==> src/rtl/demux_1_to_4_buf.sv <==
// demux_1_to_4_buf: routes one valid/ready word stream into four independently drained FIFO channels
module demux_1_to_4_buf #(
  parameter int WIDTH = 16,
  parameter int DEPTH = 2
) (
  input  logic             clk,
  input  logic             rst_n,
  input  logic [WIDTH-1:0] in_data,
  input  logic [1:0]       in_select,
  input  logic             in_valid,
  output logic             in_ready,
  output logic [WIDTH-1:0] out_data1,
  output logic [WIDTH-1:0] out_data2,
  output logic [WIDTH-1:0] out_data3,
  output logic [WIDTH-1:0] out_data4,
  output logic [3:0]       out_valid,
  input  logic [3:0]       out_ready,
  output logic [3:0]       full
);
  localparam int AW = $clog2(DEPTH);
  logic [WIDTH-1:0] head [4];
  assign in_ready  = rst_n && !full[in_select];
  assign out_data1 = head[0];
  assign out_data2 = head[1];
  assign out_data3 = head[2];
  assign out_data4 = head[3];
  for (genvar g = 0; g < 4; g++) begin : g_ch
    logic [WIDTH-1:0] mem [DEPTH];
    logic [AW-1:0]    rd_ptr, wr_ptr;
    logic [AW:0]      count;
    logic             push, pop;
    assign out_valid[g] = count != '0;
    assign full[g]      = count == (AW+1)'(DEPTH);
    assign push         = in_valid && in_ready && in_select == 2'(g);
    assign pop          = out_valid[g] && out_ready[g];
    assign head[g]      = mem[rd_ptr];
    // Power-of-two depth lets the pointers wrap by plain overflow.
    always_ff @(posedge clk or negedge rst_n)
      if (!rst_n) begin
        for (int j = 0; j < DEPTH; j++) mem[j] <= '0;
        rd_ptr <= '0;
        wr_ptr <= '0;
        count  <= '0;
      end else begin
        if (push) begin
          mem[wr_ptr] <= in_data;
          wr_ptr      <= wr_ptr + 1'b1;
        end
        if (pop) rd_ptr <= rd_ptr + 1'b1;
        count <= count + (AW+1)'(push) - (AW+1)'(pop);
      end
  end
endmodule

==> config.mk <==
export PLATFORM = ihp-sg13g2
export DESIGN_NAME = demux_1_to_4_buf
export DESIGN_NICKNAME = d
export VERILOG_FILES = /design/src/rtl/demux_1_to_4_buf.sv
export SDC_FILE = /design/constraint.sdc
export NUM_CORES = 1
export LEC_CHECK = 0
export ABC_AREA = 1
export BUFFER_PORTS_ARGS = -buffer_cell sg13g2_buf_2
export CAP_MARGIN = 40
export CORE_AREA = 35 35 185 188
export CTS_CLUSTER_SIZE = 7
export DETAILED_ROUTE_END_ITERATION = 7
export DIE_AREA = 0 0 220 223
export GPL_ROUTABILITY_DRIVEN = 0
export MAX_ROUTING_LAYER = Metal4
export PLACE_DENSITY = 0.8
export RECOVER_POWER = 25
export SLEW_MARGIN = 20
export SYNTH_ARGS = -nofsm -noshare
export SYNTH_HDL_FRONTEND = slang
export SYNTH_SLANG_ARGS = --single-unit
==> constraint.sdc <==
create_clock -name clk -period 2.69 [get_ports clk]
set_clock_uncertainty 0.1 [all_clocks]
set_input_delay 0.1345 -clock clk [delete_from_list [all_inputs] [get_ports clk]]
set_output_delay 0.1345 -clock clk [all_outputs]
set_load 0.02 [all_outputs]
==> ihp-sg13g2_excerpts/config.mk <==
# From ihp-sg13g2/config.mk (excerpt)
# A value set with ?= is a default, which the design's own settings replace.
export DONT_USE_CELLS += \
sg13g2_lgcp_1 \
sg13g2_sighold \
sg13g2_slgcp_1 \
sg13g2_dfrbp_2
export IO_PLACER_V ?= Metal2
export IO_PLACER_H ?= Metal3
export CORE_MARGIN ?= 17.5
export PLACE_DENSITY ?= 0.65
export MIN_ROUTING_LAYER    ?= Metal2
export MAX_ROUTING_LAYER    ?= Metal5
==> ihp-sg13g2_excerpts/tech.lef <==
# From ihp-sg13g2/lef/sg13g2_tech.lef (excerpt)
LAYER Metal1
  TYPE ROUTING ;
  DIRECTION HORIZONTAL ;
  PITCH 0.42 ;
  WIDTH 0.16 ;
END Metal1
LAYER Metal2
  TYPE ROUTING ;
  DIRECTION VERTICAL ;
  PITCH 0.48 ;
  WIDTH 0.20 ;
END Metal2
LAYER Metal3
  TYPE ROUTING ;
  DIRECTION HORIZONTAL ;
  PITCH 0.42 ;
  WIDTH 0.20 ;
END Metal3
LAYER Metal4
  TYPE ROUTING ;
  DIRECTION VERTICAL ;
  PITCH 0.48 ;
  WIDTH 0.20 ;
END Metal4
LAYER Metal5
  TYPE ROUTING ;
  DIRECTION HORIZONTAL ;
  PITCH 0.42 ;
  WIDTH 0.20 ;
END Metal5
# From ihp-sg13g2/lef/sg13g2_stdcell.lef (excerpt)
SITE CoreSite
  CLASS CORE ;
  SIZE 0.48 BY 3.78 ;
END CoreSite
==> ihp-sg13g2_excerpts/setRC.tcl <==
# From ihp-sg13g2/setRC.tcl (excerpt)
# Resistance in kohm and capacitance in pF, per um of wire. Final timing uses extracted values instead.
set_layer_rc -layer Metal2 -resistance 2.53519E-03 -capacitance 1.69121E-04
set_layer_rc -layer Metal3 -resistance 1.54329E-03 -capacitance 1.82832E-04
set_layer_rc -layer Metal4 -resistance 6.31424E-04 -capacitance 1.66454E-04
set_layer_rc -layer Metal5 -resistance 6.84051E-04 -capacitance 8.57431E-05
set_wire_rc -signal -resistance 2.07259E-03 -capacitance 1.73072E-04
set_wire_rc -clock -resistance 2.48603E-03 -capacitance 1.44812E-04
==> ihp-sg13g2_excerpts/cells.lib <==
/* Parts of the Liberty data used for synthesis and timing (excerpt, values as in the source). It
   holds, for a selection of cell families, the type with the most total area after synthesis (run
   1). It also covers part of the worst setup path after layout (run 1). Some of that path's arcs
   have their delay table, with only the index points near the path's slews and loads. The other
   tables are samples, cut to their first index points. Everything else is left out. */
/* ihp-sg13g2/lib/sg13g2_stdcell_typ_1p20V_25C.lib */
library (sg13g2_stdcell_typ_1p20V_25C) {
  delay_model : table_lookup;
  capacitive_load_unit (1,pf);
  leakage_power_unit : "1pW";
  time_unit : "1ns";
  voltage_unit : "1V";
  nom_temperature : 25;
  nom_voltage : 1.2;
  operating_conditions (sg13g2_stdcell_typ_1p20V_25C) {
    process : 1;
    temperature : 25;
    voltage : 1.2;
  }
  lu_table_template (TIMING_DELAY_7x7ds1) {
    variable_1 : input_net_transition;
    variable_2 : total_output_net_capacitance;
  }
  power_lut_template (passive_POWER_7x1ds1) {
    variable_1 : input_transition_time;
  }
  cell (sg13g2_dfrbpq_1) {
    area : 48.9888;
    cell_leakage_power : 510.516;
    pin (Q) {
      direction : "output";
      function : "IQ";
    }
    pin (CLK) {
      direction : "input";
      capacitance : 0.00276968;
      rise_capacitance : 0.00296935;
      fall_capacitance : 0.00253673;
      internal_power () {
        rise_power (passive_POWER_7x1ds1) {
          index_1 ("0.0186, 0.0966");
          values ( \
            "0.0110468, 0.0106605" \
          );
        }
      }
    }
    pin (D) {
      direction : "input";
      capacitance : 0.00141962;
      rise_capacitance : 0.00140953;
      fall_capacitance : 0.00142972;
    }
    pin (RESET_B) {
      direction : "input";
      capacitance : 0.00508666;
      rise_capacitance : 0.00509659;
      fall_capacitance : 0.00507838;
    }
    ff (IQ,IQN) {
      clear : "RESET_B'";
      clocked_on : "CLK";
      next_state : "D";
    }
  }
  cell (sg13g2_inv_2) {
    area : 7.2576;
    pin (Y) {
      direction : "output";
      function : "!(A)";
      timing () {
        related_pin : "A";
        timing_sense : negative_unate;
        timing_type : combinational;
        cell_rise (TIMING_DELAY_7x7ds1) {
          index_1 ("0.174, 0.3294, 0.6408");
          index_2 ("0.001, 0.0468");
          values ( \
            "0.0413265, 0.160105", \
            "0.0504743, 0.212087", \
            "0.0607632, 0.287058" \
          );
        }
      }
    }
    pin (A) {
      direction : "input";
      capacitance : 0.00567488;
      rise_capacitance : 0.0057764;
      fall_capacitance : 0.00557335;
    }
  }
  cell (sg13g2_mux2_1) {
    area : 18.144;
    cell_leakage_power : 246.339;
    pin (X) {
      direction : "output";
      function : "(!S*A0)+(S*A1)";
    }
    pin (A0) {
      direction : "input";
      capacitance : 0.00278055;
      rise_capacitance : 0.00282301;
      fall_capacitance : 0.00273808;
    }
    pin (A1) {
      direction : "input";
      capacitance : 0.00288461;
      rise_capacitance : 0.0029269;
      fall_capacitance : 0.00284232;
    }
    pin (S) {
      direction : "input";
      capacitance : 0.00505031;
      rise_capacitance : 0.00509659;
      fall_capacitance : 0.00500403;
    }
  }
  cell (sg13g2_nand3_1) {
    area : 9.072;
    pin (Y) {
      direction : "output";
      function : "!(A*B*C)";
      timing () {
        related_pin : "A";
        timing_sense : negative_unate;
        timing_type : combinational;
        cell_fall (TIMING_DELAY_7x7ds1) {
          index_1 ("0.174, 0.3294");
          index_2 ("0.001, 0.0234, 0.039, 0.0648");
          values ( \
            "0.0856332, 0.252329, 0.347774, 0.502035", \
            "0.108146, 0.311207, 0.416124, 0.575859" \
          );
        }
      }
    }
    pin (A) {
      direction : "input";
      capacitance : 0.00287977;
      rise_capacitance : 0.00291574;
      fall_capacitance : 0.0028438;
    }
    pin (B) {
      direction : "input";
      capacitance : 0.00300949;
      rise_capacitance : 0.00311491;
      fall_capacitance : 0.00290407;
    }
    pin (C) {
      direction : "input";
      capacitance : 0.00297917;
      rise_capacitance : 0.00310025;
      fall_capacitance : 0.00285809;
    }
  }
  cell (sg13g2_nor2_1) {
    area : 7.2576;
    pin (Y) {
      direction : "output";
      function : "!(A+B)";
      timing () {
        related_pin : "B";
        timing_sense : negative_unate;
        timing_type : combinational;
        cell_rise (TIMING_DELAY_7x7ds1) {
          index_1 ("0.0186, 0.0966");
          index_2 ("0.001, 0.0234");
          values ( \
            "0.0354437, 0.167884", \
            "0.0583183, 0.203188" \
          );
        }
      }
    }
    pin (A) {
      direction : "input";
      capacitance : 0.00304068;
      rise_capacitance : 0.00301218;
      fall_capacitance : 0.00306918;
    }
    pin (B) {
      direction : "input";
      capacitance : 0.00291906;
      rise_capacitance : 0.00299277;
      fall_capacitance : 0.00284534;
    }
  }
  cell (sg13g2_o21ai_1) {
    area : 9.072;
    cell_leakage_power : 126.64;
    pin (Y) {
      direction : "output";
      function : "!((A1+A2)*B1)";
      timing () {
        related_pin : "A2";
        timing_sense : negative_unate;
        timing_type : combinational;
        cell_rise (TIMING_DELAY_7x7ds1) {
          index_1 ("0.0966, 0.174");
          index_2 ("0.001, 0.0234");
          values ( \
            "0.0878974, 0.251992", \
            "0.108542, 0.286795" \
          );
        }
      }
    }
    pin (A1) {
      direction : "input";
      capacitance : 0.00337155;
      rise_capacitance : 0.00346418;
      fall_capacitance : 0.00327892;
    }
    pin (A2) {
      direction : "input";
      capacitance : 0.0033406;
      rise_capacitance : 0.00352754;
      fall_capacitance : 0.00315366;
    }
    pin (B1) {
      direction : "input";
      capacitance : 0.00320963;
      rise_capacitance : 0.00329962;
      fall_capacitance : 0.00311964;
    }
  }
}
; After elaboration in Yosys (flattened, before gate mapping)
; Index checks and enable logic that the tools add are counted.
[op_classes]
mux = 26
addsub = 16
n_reduce_logical = 20
n_eq_ne = 7
magnitude_cmp = 13
bitwise = 8
[op_table]
columns = operator, count
row1 = 16-bit 2-to-1 mux, 16
row2 = 32-bit bitwise mux, 4
row3 = 16-bit demux with 1-bit select, 4
row4 = "2-bit >= comparator, second input constant", 8
row5 = 1-bit inverter with 2-bit output, 8
row6 = 1-bit logical AND, 14
row7 = "2-bit equality test, second input constant", 6
row8 = "1-bit adder, second input constant", 8
row9 = 2-bit by 1-bit adder with 2-bit output, 4
row10 = "2-bit by 1-bit less-than comparator with 1-bit output, second input constant", 4
row11 = 2-bit nonzero test, 4
row12 = 2-bit by 1-bit subtractor with 2-bit output, 4
row13 = "2-bit by 3-bit less-than comparator with 1-bit output, second input constant", 1
row14 = 1-bit binary-select mux with 2-bit select, 1
row15 = "2-bit by 1-bit equality test with 1-bit output, second input constant", 1
row16 = 2-bit zero test, 1
row17 = 1-bit zero test, 1
row18 = 1-bit 2-to-1 mux, 1
[totals]
regBits = 144
wordCells = 110

; Logic depth before layout (Yosys ltp)
; Gate-level depths: netlist (run 1).
[depth]
depth_word = 9
mapped_depth = 13
depth_no_buf = 12

; Worst setup path before layout (run 1)
; Ideal clock, no wire load.
[synth_path]
kind = reg-to-reg
startpoint = register g_ch[1].count[1]
endpoint = register g_ch[1].mem[1] in the netlist's numbering
required_time_ps = 2465
path_stages_with_launch = 12
n_path_buf = 1
t_arrival_ps = 1107
slack_ps = 1358
period_less_slack_ps = 1332
setup_ps = 125
cell_sequence = dfrbpq_1 > inv_4 > nor2_1 > nand2_1 > nand2_2 > nor2_2 > nand3_1 > inv_2 > nand2_2 > buf_8 > nand2_1 > o21ai_1
[synth_between]
elab_chain_cells = 7
[synth_lines]
columns = item, line
row1 = start: declaration, 30  ; logic [AW:0] count;
row2 = start signal: assignment, 50  ; count <= count + (AW+1)'(push) - (AW+1)'(pop);
row3 = 2-bit equality test, 33  ; assign full[g] = count == (AW+1)'(DEPTH);
row4 = named net full[1], 18  ; output logic [3:0] full
row5 = 1-bit binary-select mux with 2-bit select, 22  ; assign in_ready = rst_n && !full[in_select];
row6 = 1-bit 2-to-1 mux (not written as such), 22
row7 = 1-bit zero test, 22
row8 = 1-bit logical AND, 22
row9 = named net in_ready, 11  ; output logic in_ready,
row10 = 1-bit logical AND (2 in a row), 34  ; assign push = in_valid && in_ready && in_select == 2'(g);
row11 = end signal: indexed assignment, 46  ; mem[wr_ptr] <= in_data;
row12 = end: declaration, 28  ; logic [WIDTH-1:0] mem [DEPTH];
; The timed path passes the listed nets, and every way through them passes these cells. The select of a mux whose other input is x is not followed.
; A chain may end at the register's enable or synchronous reset.

; Final worst setup path (run 1)
[layout_path]
startpoint = input port rst_n
endpoint = register g_ch[1].mem[5] in the netlist's numbering
[layout_between]
elab_chain_cells = 3
[layout_lines]
columns = item, line
row1 = start: declaration, 7  ; input logic rst_n,
row2 = 1-bit logical AND, 22
row3 = 1-bit logical AND (2 in a row), 34
; No other way between the ends.

; Cells and area after synthesis (run 1), for the excerpt's cell types
[synth_cell_usage]
columns = lib_cell, count, total_area_um2
row1 = dfrbpq_1, 144, 7054.4
row2 = o21ai_1, 129, 1170.3
row3 = mux2_1, 64, 1161.2
row4 = nand3_1, 12, 108.9
row5 = inv_2, 5, 36.3
row6 = nor2_1, 1, 7.3
row7 = types not in the excerpt (14), 279, 2543.8
row8 = total, 634, 12082.1

; Cell delays on the worst setup path of the routed design (run 1)
; With extracted wires. A load is pins plus wire; the timer also models wire resistance, so a delay can differ from the table's value at that load.
[layout_launch]
kind = input-to-reg
input_arrival_ns = 0.1345
[layout_arcs]
columns = lib_cell, pins, edge_in_out, input_wire_delay_ns, in_slew_ns, output_load_pF, cell_delay_ns, out_arrival_ns
row1 = dlygate4sd3_1, A to X, rise to rise, 0.0000, 0.0001, 0.0033, 0.3434, 0.4779
row2 = buf_1, A to X, rise to rise, 0.0000, 0.0356, 0.0405, 0.1701, 0.6480
row3 = nor2b_1, B_N to Y, rise to rise, 0.0009, 0.1702, 0.0077, 0.1652, 0.8142
row4 = nand2_2, A to Y, rise to fall, 0.0001, 0.0801, 0.0078, 0.0616, 0.8758
row5 = nor2_1, B to Y, fall to rise, 0.0000, 0.0449, 0.0216, 0.1686, 1.0444
row6 = nand3_1, A to Y, rise to fall, 0.0001, 0.1920, 0.0310, 0.3055, 1.3501
row7 = inv_2, A to Y, fall to rise, 0.0010, 0.2824, 0.0130, 0.0868, 1.4379
row8 = nand2_2, A to Y, rise to fall, 0.0001, 0.0726, 0.0386, 0.1360, 1.5740
row9 = buf_1, A to X, fall to fall, 0.0010, 0.1305, 0.0329, 0.1725, 1.7474
row10 = buf_1, A to X, fall to fall, 0.0003, 0.1079, 0.0461, 0.1958, 1.9435
row11 = o21ai_1, A2 to Y, fall to rise, 0.0002, 0.1472, 0.0038, 0.1233, 2.0671
[layout_path_end]
t_arrival_ns = 2.0671
required_time_ns = 2.8248
slack_ns = 0.7577

==> results of run 1 <==
-- worst max-delay path: cells and delay by family --
kind | cells | cell delay (ns)
AO/OA/AOI/OAI | 1 | 0.12
buffers and inverters | 5 | 0.97
AND/OR/NAND/NOR | 5 | 0.85
-- metrics by stage --
step / utilization / hold slack (ns)
after global routing: 0.6608 / 0.03069
after CTS: 0.6626 / 0.006841
after global placement: 0.5853 / 0.1777
final: 0.6608 / 0.02519
after floorplan: - / 0.1315
after detailed placement: 0.5853 / 0.1813
-- path summary, 6_finish.rpt --
check	start	to	slack, ns	depth (start not counted)
setup / recovery	rst_n	g_ch[1].mem[5]	0.76	11
hold / removal	in_select[0]	g_ch[0].wr_ptr	0.03	4
hold reg to reg	g_ch[2].mem[6]	g_ch[2].mem[6]	0.19	2
setup reg to reg	g_ch[3].count[0]	g_ch[1].mem[5]	0.81	12
min in group asynchronous	rst_n	g_ch[0].mem[23]	0.33	2
max in group asynchronous	rst_n	g_ch[2].mem[12]	0.90	7
-- timing repair --
item                      in CTS  in global routing
resized for setup              0                  0
hold buffers                   7                  0
hold endpoints to repair      12                  0
setup buffers                  0                  0
-- where the power goes --
part / switching (mW) / internal (mW) / total (mW)
sequential: 0.395 / 4.26 / 4.66
combinational: 1.38 / 1.15 / 2.53
clock: 0.768 / 1.78 / 2.55
-- final cells by class --
type / count / area share
Clock inverter: 16 / 0.005970
Timing Repair Buffer: 170 / 0.09876
Clock buffer: 49 / 0.1031
Multi-Input combinational cell: 416 / 0.2923
Sequential cell: 144 / 0.4836
Inverter: 38 / 0.01629
-- registers in the layout (all words and copies together) (netlist names) --
register	count
g_ch.count	8
g_ch.rd_ptr	4
g_ch.mem	128
g_ch.wr_ptr	4
-- per-layer routing --
| metal | track usage | wire length (um) |
|---|---|---|
| Metal2 | 0.1706 | 13650 |
| Metal3 | 0.1116 | 11430 |
| Metal4 | 0.0009801 | 519 |
| Metal5 | - | 0 |
-- Yosys cell counts (all sizes together) --
| library cell | instances | area, sq um |
|---|---|---|
| a21oi | 4 | 36.29 |
| buf | 36 | 518.9 |
| dfrbpq | 144 | 7054 |
| inv | 38 | 237.7 |
| mux2 | 64 | 1161 |
| nand2 | 178 | 1412 |
| nand2b | 4 | 58.06 |
| nand3 | 12 | 108.9 |
| nor2 | 6 | 61.69 |
| nor2b | 2 | 21.77 |
| nor3 | 1 | 9.072 |
| o21ai | 129 | 1170 |
| xnor2 | 16 | 232.2 |
-- cell families after synthesis --
logic type	count (synthesis)
buffers and inverters	74
AOI/OAI and AO/OA	133
and+or+nand+nor	203
xor gates and xnor gates	16
muxes	64
DFF	144
==> impl_metrics.env, run 1 <==
export IMPL_status="finished, violations left"
export IMPL_violations="fanout limit"
export IMPL_cp_max_fo=8
export IMPL_post_route_min_period_ns=1.932
export IMPL_synth_xor_xnor_area_share=0.01922
export IMPL_clk_pin_slew_ns=0.03
export IMPL_die_w_um=220
export IMPL_grt_max_degree=17
export IMPL_startpoint_type="primary input"
export IMPL_synth_simple_gate_area_share=0.1383
export IMPL_dp_cells=761
export IMPL_rsz0062_at_grt="false"
export IMPL_peakVddDrop_uv=8476
export IMPL_p_leak_nw=588.3
export IMPL_ioPinCount=98
export IMPL_grt_pass1_wl_um=38320
export IMPL_dieArea_sq_um=49060
export IMPL_yosysWarningCount=1
export IMPL_htree_levels=5
export IMPL_drt_pre_antenna_iters=4
export IMPL_period_share=0.7183
export IMPL_worst_slew_pin_slew_ns=0.3418
export IMPL_fin_ws_ns=0.7577
export IMPL_seqCellArea_sq_um=7054
export IMPL_post_drt_wl_per_cell_um=30.73
export IMPL_n_tap_cell=0
export IMPL_viasPerCell=6.202
export IMPL_path_common_cell="buf_1"
export IMPL_syn_cell_area_sq_um=12080
export IMPL_final_cells=833
export IMPL_clockBufferDepth=3
export IMPL_clock_sinks=144
export IMPL_avgSynthCellArea_sq_um=19.06
export IMPL_dp_slack_ns=0.9579
export IMPL_multi_input_area_sq_um=4264
export IMPL_start_util=0.5473
export IMPL_cp_end_kind="flip-flop"
export IMPL_ys_seq_area_frac=0.5839
export IMPL_diodes=0
export IMPL_critical_path_class="primary input to flip-flop"
export IMPL_fillCellCount=1019
export IMPL_overflow=0
export IMPL_cellPowerDensity_nw_per_um2=667.4
export IMPL_synth_comb_area_leader="simple AND/OR/NAND/NOR gates"
export IMPL_syn_nets=659
export IMPL_setup_viol_count_final=0
export IMPL_hp_class="primary input to flip-flop"
export IMPL_core_sq_um=22080
export IMPL_placement_cell_area_sq_um=12920
export IMPL_critPathSlowestCell="dlygate4sd3_1"
export IMPL_final_area_sq_um=14590
export IMPL_drc_errors=0
export IMPL_final_common_cell="nand2_1"
export IMPL_drv_cap=0
export IMPL_drv_fanout=1
export IMPL_antenna_found_initial=0
export IMPL_area_delta_synth_final_pct=20.74
export IMPL_drt_iter0_drc=285
export IMPL_clk_latency_ns=0.37
export IMPL_fin_setup_tns_ns=0
export IMPL_portBuffers=97
export IMPL_synthCells=634
export IMPL_relSlewSlack=0.8637
export IMPL_root_buffer="buf_8"
export IMPL_wl_um=25600
export IMPL_synth_mux_area_fraction=0.09611
export IMPL_dp_final_hpwl_um=19070
export IMPL_core_rowCount=39
export IMPL_total_power_mw=9.735
export IMPL_grt_usage=0.09586
export IMPL_arrival_ns=2.07
export IMPL_slowest_delay_ns=0.34
export IMPL_timing_fmax_mhz=517.5
export IMPL_drive_gt1_frac=0.2137
export IMPL_synth_compound_area_frac=0.09986
export IMPL_worstPathRequired_ns=2.82
export IMPL_final_cell_mix="145 x nand2_1, 144 x dfrbpq_1, 129 x o21ai_1, 84 x buf_1, 79 x buf_2"
export IMPL_nNetsFinal=844
export IMPL_worstPathCellList="dlygate4sd3_1 -> buf_1 -> nor2b_1 -> nand2_2 -> nor2_1 -> nand3_1 -> inv_2 -> nand2_2 -> buf_1 -> buf_1 -> o21ai_1"
export IMPL_vias=5166
export IMPL_drv_slew=0
export IMPL_grt_pass1_vias=5296
export IMPL_synth_seq_cells=144
export IMPL_die_h_um=223
export IMPL_ant_nets=0
export IMPL_hold_viol_final=0
export IMPL_synth_cell_types=20
export IMPL_cts_buffers=49
export IMPL_cts_tree="built"
No activity file was read; power rests on OpenSTA's default activity.
==> run 2: changes to the inputs <==
--- a/config.mk
+++ b/config.mk
@@ -8,10 +8,10 @@
 export ABC_AREA = 1
 export BUFFER_PORTS_ARGS = -buffer_cell sg13g2_buf_2
 export CAP_MARGIN = 40
-export CORE_AREA = 35 35 185 188
+export CORE_AREA = 35 35 189 192
 export CTS_CLUSTER_SIZE = 7
 export DETAILED_ROUTE_END_ITERATION = 7
-export DIE_AREA = 0 0 220 223
+export DIE_AREA = 0 0 224 227
 export GPL_ROUTABILITY_DRIVEN = 0
 export MAX_ROUTING_LAYER = Metal4
 export PLACE_DENSITY = 0.8
==> constraint.sdc (replaced) <==
create_clock -name clk -period 1.6 [get_ports clk]
set_clock_uncertainty 0.1 [all_clocks]
set_input_delay 0.08 -clock clk [delete_from_list [all_inputs] [get_ports clk]]
set_output_delay 0.08 -clock clk [all_outputs]
set_load 0.02 [all_outputs]
==> run 2 against run 1 <==
Effect of this change:
- the flow still finishes with violations (fanout limit)
- non-clock buffer count up 26
- final area grew 2.5%
- critical path depth down 8
- first-iteration DRC count up 1.1%
- via count grew 3.4%
- sequential share of layout area decreased by 1.2 points
- die area increased by 3.6%
- count of clock-buffer cells in the layout stayed put
- critical path type is now flip-flop to output port
==> impl_metrics.env, run 2 (synthesized netlist as in run 1, its figures left out) <==
export IMPL_status="finished, violations left"
export IMPL_violations="fanout limit"
export IMPL_root_buffer="buf_8"
export IMPL_portBuffers=97
export IMPL_switchingPower_mw=4.338
export IMPL_htree_levels=5
export IMPL_core_rowCount=40
export IMPL_drt_pre_antenna_iters=4
export IMPL_critPathBufInv=2
export IMPL_area_delta_synth_final_pct=23.79
export IMPL_grt_max_degree=17
export IMPL_reg_top3="g_ch.mem x128, g_ch.count x8"
export IMPL_drv_fanout=1
export IMPL_overflow=0
export IMPL_drt_iter0_drc=288
export IMPL_cp_max_fo=8
export IMPL_grt_pass1_wl_um=38970
export IMPL_hold_viol_final=0
export IMPL_n_tap_cell=0
export IMPL_ant_nets=0
export IMPL_core_sq_um=23220
export IMPL_relSlewSlack=0.8959
export IMPL_worstPathCellList="buf_1 -> mux2_1 -> buf_2"
export IMPL_intPower_mw=12.15
export IMPL_p_sw_frac=0.2630
export IMPL_critPathTopFamily="buffers and inverters"
export IMPL_r2r_setup_slack_ns=0.13
export IMPL_diodes=0
export IMPL_clk_latency_ns=0.37
export IMPL_setup_viol_count_final=0
export IMPL_fin_ws_ns=0.09434
export IMPL_p_clk_frac=0.261
export IMPL_die_h_um=227
export IMPL_critical_path_class="flip-flop to output port"
export IMPL_hp_class="primary input to flip-flop"
export IMPL_post_route_min_period_ns=1.506
export IMPL_final_cell_mix="146 x nand2_1, 144 x dfrbpq_1, 129 x o21ai_1, 91 x buf_2, 81 x buf_1"
export IMPL_arrival_ns=1.33
export IMPL_wl_um=25270
export IMPL_dieArea_sq_um=50850
export IMPL_drv_slew=0
export IMPL_p_leak_nw=646.6
export IMPL_rsz0062_at_grt="false"
export IMPL_vias=5342
export IMPL_fin_setup_tns_ns=0
export IMPL_dp_slack_ns=0.1698
export IMPL_period_share=0.9410
export IMPL_cellPowerDensity_nw_per_um2=1103
export IMPL_viasPerCell=6.219
export IMPL_worst_slew_pin_slew_ns=0.2609
export IMPL_peakVddDrop_uv=11510
export IMPL_clk_pin_slew_ns=0.03
export IMPL_ioPinCount=98
export IMPL_antenna_found_initial=0
export IMPL_startpoint_type="flip-flop"
export IMPL_whs_ns=0.01336
export IMPL_timing_fmax_mhz=664.2
export IMPL_clockBufferDepth=3
export IMPL_power_frac_seq=0.476
export IMPL_cp_end_kind="output port"
export IMPL_cts_buffers=49
export IMPL_slowest_delay_ns=0.32
export IMPL_post_drt_wl_per_cell_um=29.42
export IMPL_clock_sinks=144
export IMPL_drv_cap=0
export IMPL_cts_tree="built"
export IMPL_drive_gt1_frac=0.2224
export IMPL_nNetsFinal=870
export IMPL_largest_register_ffs=128
export IMPL_final_common_cell="nand2_1"
export IMPL_worstPathRequired_ns=1.42
export IMPL_die_w_um=224
export IMPL_grt_usage=0.09054
export IMPL_drc_errors=0
export IMPL_start_util=0.5202
export IMPL_cts_repair_resized=0
export IMPL_comb_power_share=0.263
export IMPL_dp_final_hpwl_um=19270
export IMPL_final_core_util=0.6440
export IMPL_regMostFlops="g_ch.mem"
export IMPL_grt_pass1_vias=5481
export IMPL_critPathSlowestCell="dfrbpq_1"
## run 2: power groups by stage
stage,Combinational (mW),Sequential (mW),Clock (mW)
after floorplan,2.90,7.61,0
after global placement,4.27,7.80,0
after detailed placement,4.41,7.87,0
after CTS,4.49,7.85,4.31
after global routing,4.79,7.97,4.50
final,4.34,7.85,4.30
## run 2: final timing paths
| path | to | cells after the start | start |
|---|---|---|---|
| max reg2reg | g_ch[0].mem[26] | 11 | g_ch[3].count[0] |
| max in group asynchronous | g_ch[1].mem[7] | 6 | rst_n |
| min in group asynchronous | g_ch[0].mem[8] | 3 | rst_n |
| min | g_ch[2].count[0] | 6 | in_select[1] |
| min reg2reg | g_ch[3].mem[26] | 2 | g_ch[3].mem[26] |
| max | out_data4[4] | 3 | g_ch[3].rd_ptr |
## run 2: metrics by stage
step / area (sq um) / std cells / power (mW)
floorplan: 12080 / 634 / 10.51
CTS: 14980 / 859 / 16.65
global placement: 12990 / 770 / 12.07
global route: 14960 / 859 / 17.26
detailed placement: 12990 / 770 / 12.28
finish: 14960 / 859 / 16.49
## run 2: worst register-to-register path, stage by stage, from the launching register on
cell	delay, ns
dfrbpq_1	0.21
inv_4	0.05
nand2_1	0.06
nor2_2	0.04
nor2b_2	0.06
nand2_2	0.06
nor2_2	0.10
nand3_1	0.16
inv_2	0.07
nand2b_2	0.12
buf_1	0.17
o21ai_1	0.13
## run 2: area by class of cell
class	instances	area (sq um)
Clock buffer	49	1504
Clock inverter	16	87.09
Fill cell	1081	8268
Inverter	38	237.7
Multi-Input combinational cell	416	4267
Sequential cell	144	7054
Timing Repair Buffer	196	1805
## run 2: timing repair
action,in CTS,in global routing
setup buffers,0,0
hold buffers,24,0
hold endpoints to repair,141,0
## run 2: routing by layer
layer | vias up | part of all wire | routed length, um | track usage
Metal2 | 2572 | 0.56 | 14250 | 0.1735
Metal5 | - | 0 | 0 | -
Metal3 | 117 | 0.41 | 10320 | 0.09567
Metal4 | 0 | 0.028 | 701 | 0.001015
Metal1 | 2653 | - | - | -
==> run 3: changes to the inputs <==
--- a/config.mk
+++ b/config.mk
@@ -6,15 +6,17 @@
 export NUM_CORES = 1
 export LEC_CHECK = 0
 export ABC_AREA = 1
-export BUFFER_PORTS_ARGS = -buffer_cell sg13g2_buf_2
+export BUFFER_PORTS_ARGS = -buffer_cell sg13g2_buf_1
 export CAP_MARGIN = 40
-export CORE_AREA = 35 35 189 192
+export CELL_PAD_IN_SITES_DETAIL_PLACEMENT = 1
+export CELL_PAD_IN_SITES_GLOBAL_PLACEMENT = 2
+export CORE_AREA = 35 35 220 223
 export CTS_CLUSTER_SIZE = 7
 export DETAILED_ROUTE_END_ITERATION = 7
-export DIE_AREA = 0 0 224 227
+export DIE_AREA = 0 0 255 258
 export GPL_ROUTABILITY_DRIVEN = 0
 export MAX_ROUTING_LAYER = Metal4
-export PLACE_DENSITY = 0.8
+export PLACE_DENSITY = 0.79
 export RECOVER_POWER = 25
 export SLEW_MARGIN = 20
 export SYNTH_ARGS = -nofsm -noshare
==> constraint.sdc (replaced) <==
create_clock -name clk -period 1.6 [get_ports clk]
set_clock_uncertainty 0.1 [all_clocks]
set_input_delay 0.08 -clock clk [delete_from_list [all_inputs] [get_ports clk]]
set_output_delay 0.08 -clock clk [all_outputs]
set_load 0.1 [all_outputs]
==> run 3 against run 2 <==
Effect of this change:
- the run still ends with fanout limit unresolved
- critical path type is now flip-flop to flip-flop
- combinational power increased by 81%
- total power is 22% higher
- flip-flop and latch count is the same
- largest cell class unchanged
- sequential share of layout area grew 0.38 points
- global-route usage down 1.0 points
==> impl_metrics.env, run 3 (synthesized netlist as in run 1, its figures left out) <==
export IMPL_comb_power_share=0.392
export IMPL_critical_path_class="flip-flop to flip-flop"
export IMPL_p_clk_frac=0.215
export IMPL_setup_viol_count_final=0
export IMPL_n_tap_cell=0
export IMPL_ant_nets=0
export IMPL_largest_register_ffs=128
export IMPL_reg_top3="g_ch.mem x128, g_ch.count x8"
export IMPL_viasPerCell=6.072
export IMPL_peakVddDrop_uv=17380
export IMPL_final_common_cell="dfrbpq_1"
export IMPL_hold_viol_final=0
export IMPL_drv_cap=0
export IMPL_metal3WireLength_um=13640
export IMPL_dp_slack_ns=-0.007955
export IMPL_core_rowCount=48
export IMPL_cp_max_fo=8
export IMPL_p_leak_nw=1199
export IMPL_clock_sinks=144
export IMPL_grt_pass1_vias=5527
export IMPL_drive_gt1_frac=0.2083
export IMPL_cts_buffers=49
export IMPL_clockBufferDepth=3
export IMPL_dp_final_hpwl_um=21930
export IMPL_hp_class="primary input to flip-flop"
export IMPL_worstPathRequired_ns=1.73
export IMPL_rsz0062_at_grt="true"
export IMPL_drt_pre_antenna_iters=4
export IMPL_startpoint_type="flip-flop"
export IMPL_grt_pass1_wl_um=42690
export IMPL_nNetsFinal=856
export IMPL_intPower_mw=12.32
export IMPL_final_cell_mix="142 x dfrbpq_1, 140 x nand2_1, 129 x o21ai_1, 109 x buf_1, 64 x mux2_1"
export IMPL_clk_latency_ns=0.37
export IMPL_clk_pin_slew_ns=0.03
export IMPL_relSlewSlack=0.8189
export IMPL_dp_cells=770
export IMPL_die_h_um=258
export IMPL_vias=5131
export IMPL_timing_fmax_mhz=670.5
export IMPL_wl_um=29170
export IMPL_violations="fanout limit"
export IMPL_drc_errors=0
export IMPL_period_share=0.9321
export IMPL_root_buffer="buf_8"
export IMPL_start_util=0.3603
export IMPL_antenna_found_initial=0
export IMPL_wl_metal4_um=467
export IMPL_wl_metal2_um=15070
export IMPL_cellPowerDensity_nw_per_um2=1351
export IMPL_power_frac_seq=0.392
export IMPL_drv_fanout=1
export IMPL_htree_levels=5
export IMPL_overflow=0
export IMPL_p_sw_frac=0.3852
export IMPL_post_route_min_period_ns=1.491
export IMPL_ioPinCount=98
export IMPL_die_w_um=255
export IMPL_status="finished, violations left"
export IMPL_fin_ws_ns=0.1087
export IMPL_worst_slew_pin_slew_ns=0.4542
export IMPL_post_drt_wl_per_cell_um=34.53
export IMPL_cts_tree="built"
export IMPL_final_core_util=0.4427
export IMPL_diodes=0
export IMPL_regMostFlops="g_ch.mem"
export IMPL_portBuffers=97
export IMPL_drt_iter0_drc=189
export IMPL_grt_usage=0.08035
export IMPL_core_sq_um=33530
export IMPL_area_delta_synth_final_pct=22.86
export IMPL_dieArea_sq_um=65790
export IMPL_arrival_ns=1.62
export IMPL_cp_end_kind="flip-flop"
export IMPL_grt_max_degree=17
export IMPL_final_cells=845
export IMPL_drv_slew=0
export IMPL_switchingPower_mw=7.723
==> run 3: layout make-up <==
type | instances | area [sq um]
multi-input combinational | 416 | 4293
clock buffer | 49 | 1504
timing repair buffer | 182 | 1664
inverter | 38 | 237.7
sequential | 144 | 7058
fill | 2237 | 18690
clock inverter | 16 | 87.09
==> run 3: worst max-delay path, stage by stage, from the launching register on <==
cell      delay (ns)
dfrbpq_1        0.20
inv_4           0.04
nand2_2         0.04
nor2_2          0.03
nor2b_2         0.05
nand2_2         0.06
nor2_2          0.13
nand3_1         0.10
buf_4           0.11
inv_2           0.04
nand2_2         0.12
buf_1           0.20
o21ai_1         0.12
==> run 3: final timing paths <==
path / startpoint / end / slack [ns] / cells after the start
setup / recovery: g_ch[3].count[0] / g_ch[1].mem[11] / 0.11 / 12
hold / removal: in_data[12] / g_ch[1].mem[12] / 0.003 / 3
setup reg to reg: g_ch[3].count[0] / g_ch[1].mem[11] / 0.11 / 12
hold reg to reg: g_ch[0].mem[12] / g_ch[0].mem[12] / 0.19 / 2
max in group asynchronous: rst_n / g_ch[3].mem[9] / 0.50 / 6
min in group asynchronous: rst_n / g_ch[2].count[0] / 0.03 / 2
==> run 3: routing by layer <==
metal,GRT usage,part of all wire
Metal2,0.1379,0.52
Metal3,0.09781,0.47
Metal4,0.0006532,0.016
Metal5,-,0
==> run 3: metrics by stage <==
| stage | setup TNS, ns | hold slack (ns) | instance area (sq um) | power, mW |
|---|---|---|---|---|
| CTS | 0 | 0.002221 | 14780 | 20.23 |
| floorplan | -17.20 | 0.07701 | 12210 | 13.84 |
| global route | -0.002776 | 0.01530 | 14840 | 20.88 |
| global placement | 0 | 0.1772 | 13070 | 15.66 |
| finish | 0 | 0.003006 | 14840 | 20.05 |
| detailed placement | -0.007955 | 0.1808 | 13070 | 15.86 |
==> run 3: what timing repair did <==
action	4_1_cts	5_1_grt
setup buffers	1	3
endpoints found under the setup margin	7	78
gates resized for setup	2	11
endpoints found under the hold margin	14	0
hold buffers	6	0
pin swaps	1	2
==> run 3: power groups by stage <==
stage               logic, mW  clock network, mW  registers [mW]
floorplan                6.22                  0            7.61
global placement         7.83                  0            7.83
detailed placement       7.96                  0            7.90
CTS                      8.01               4.34            7.88
global route             8.36               4.52            8.00
finish                   7.87               4.31            7.87
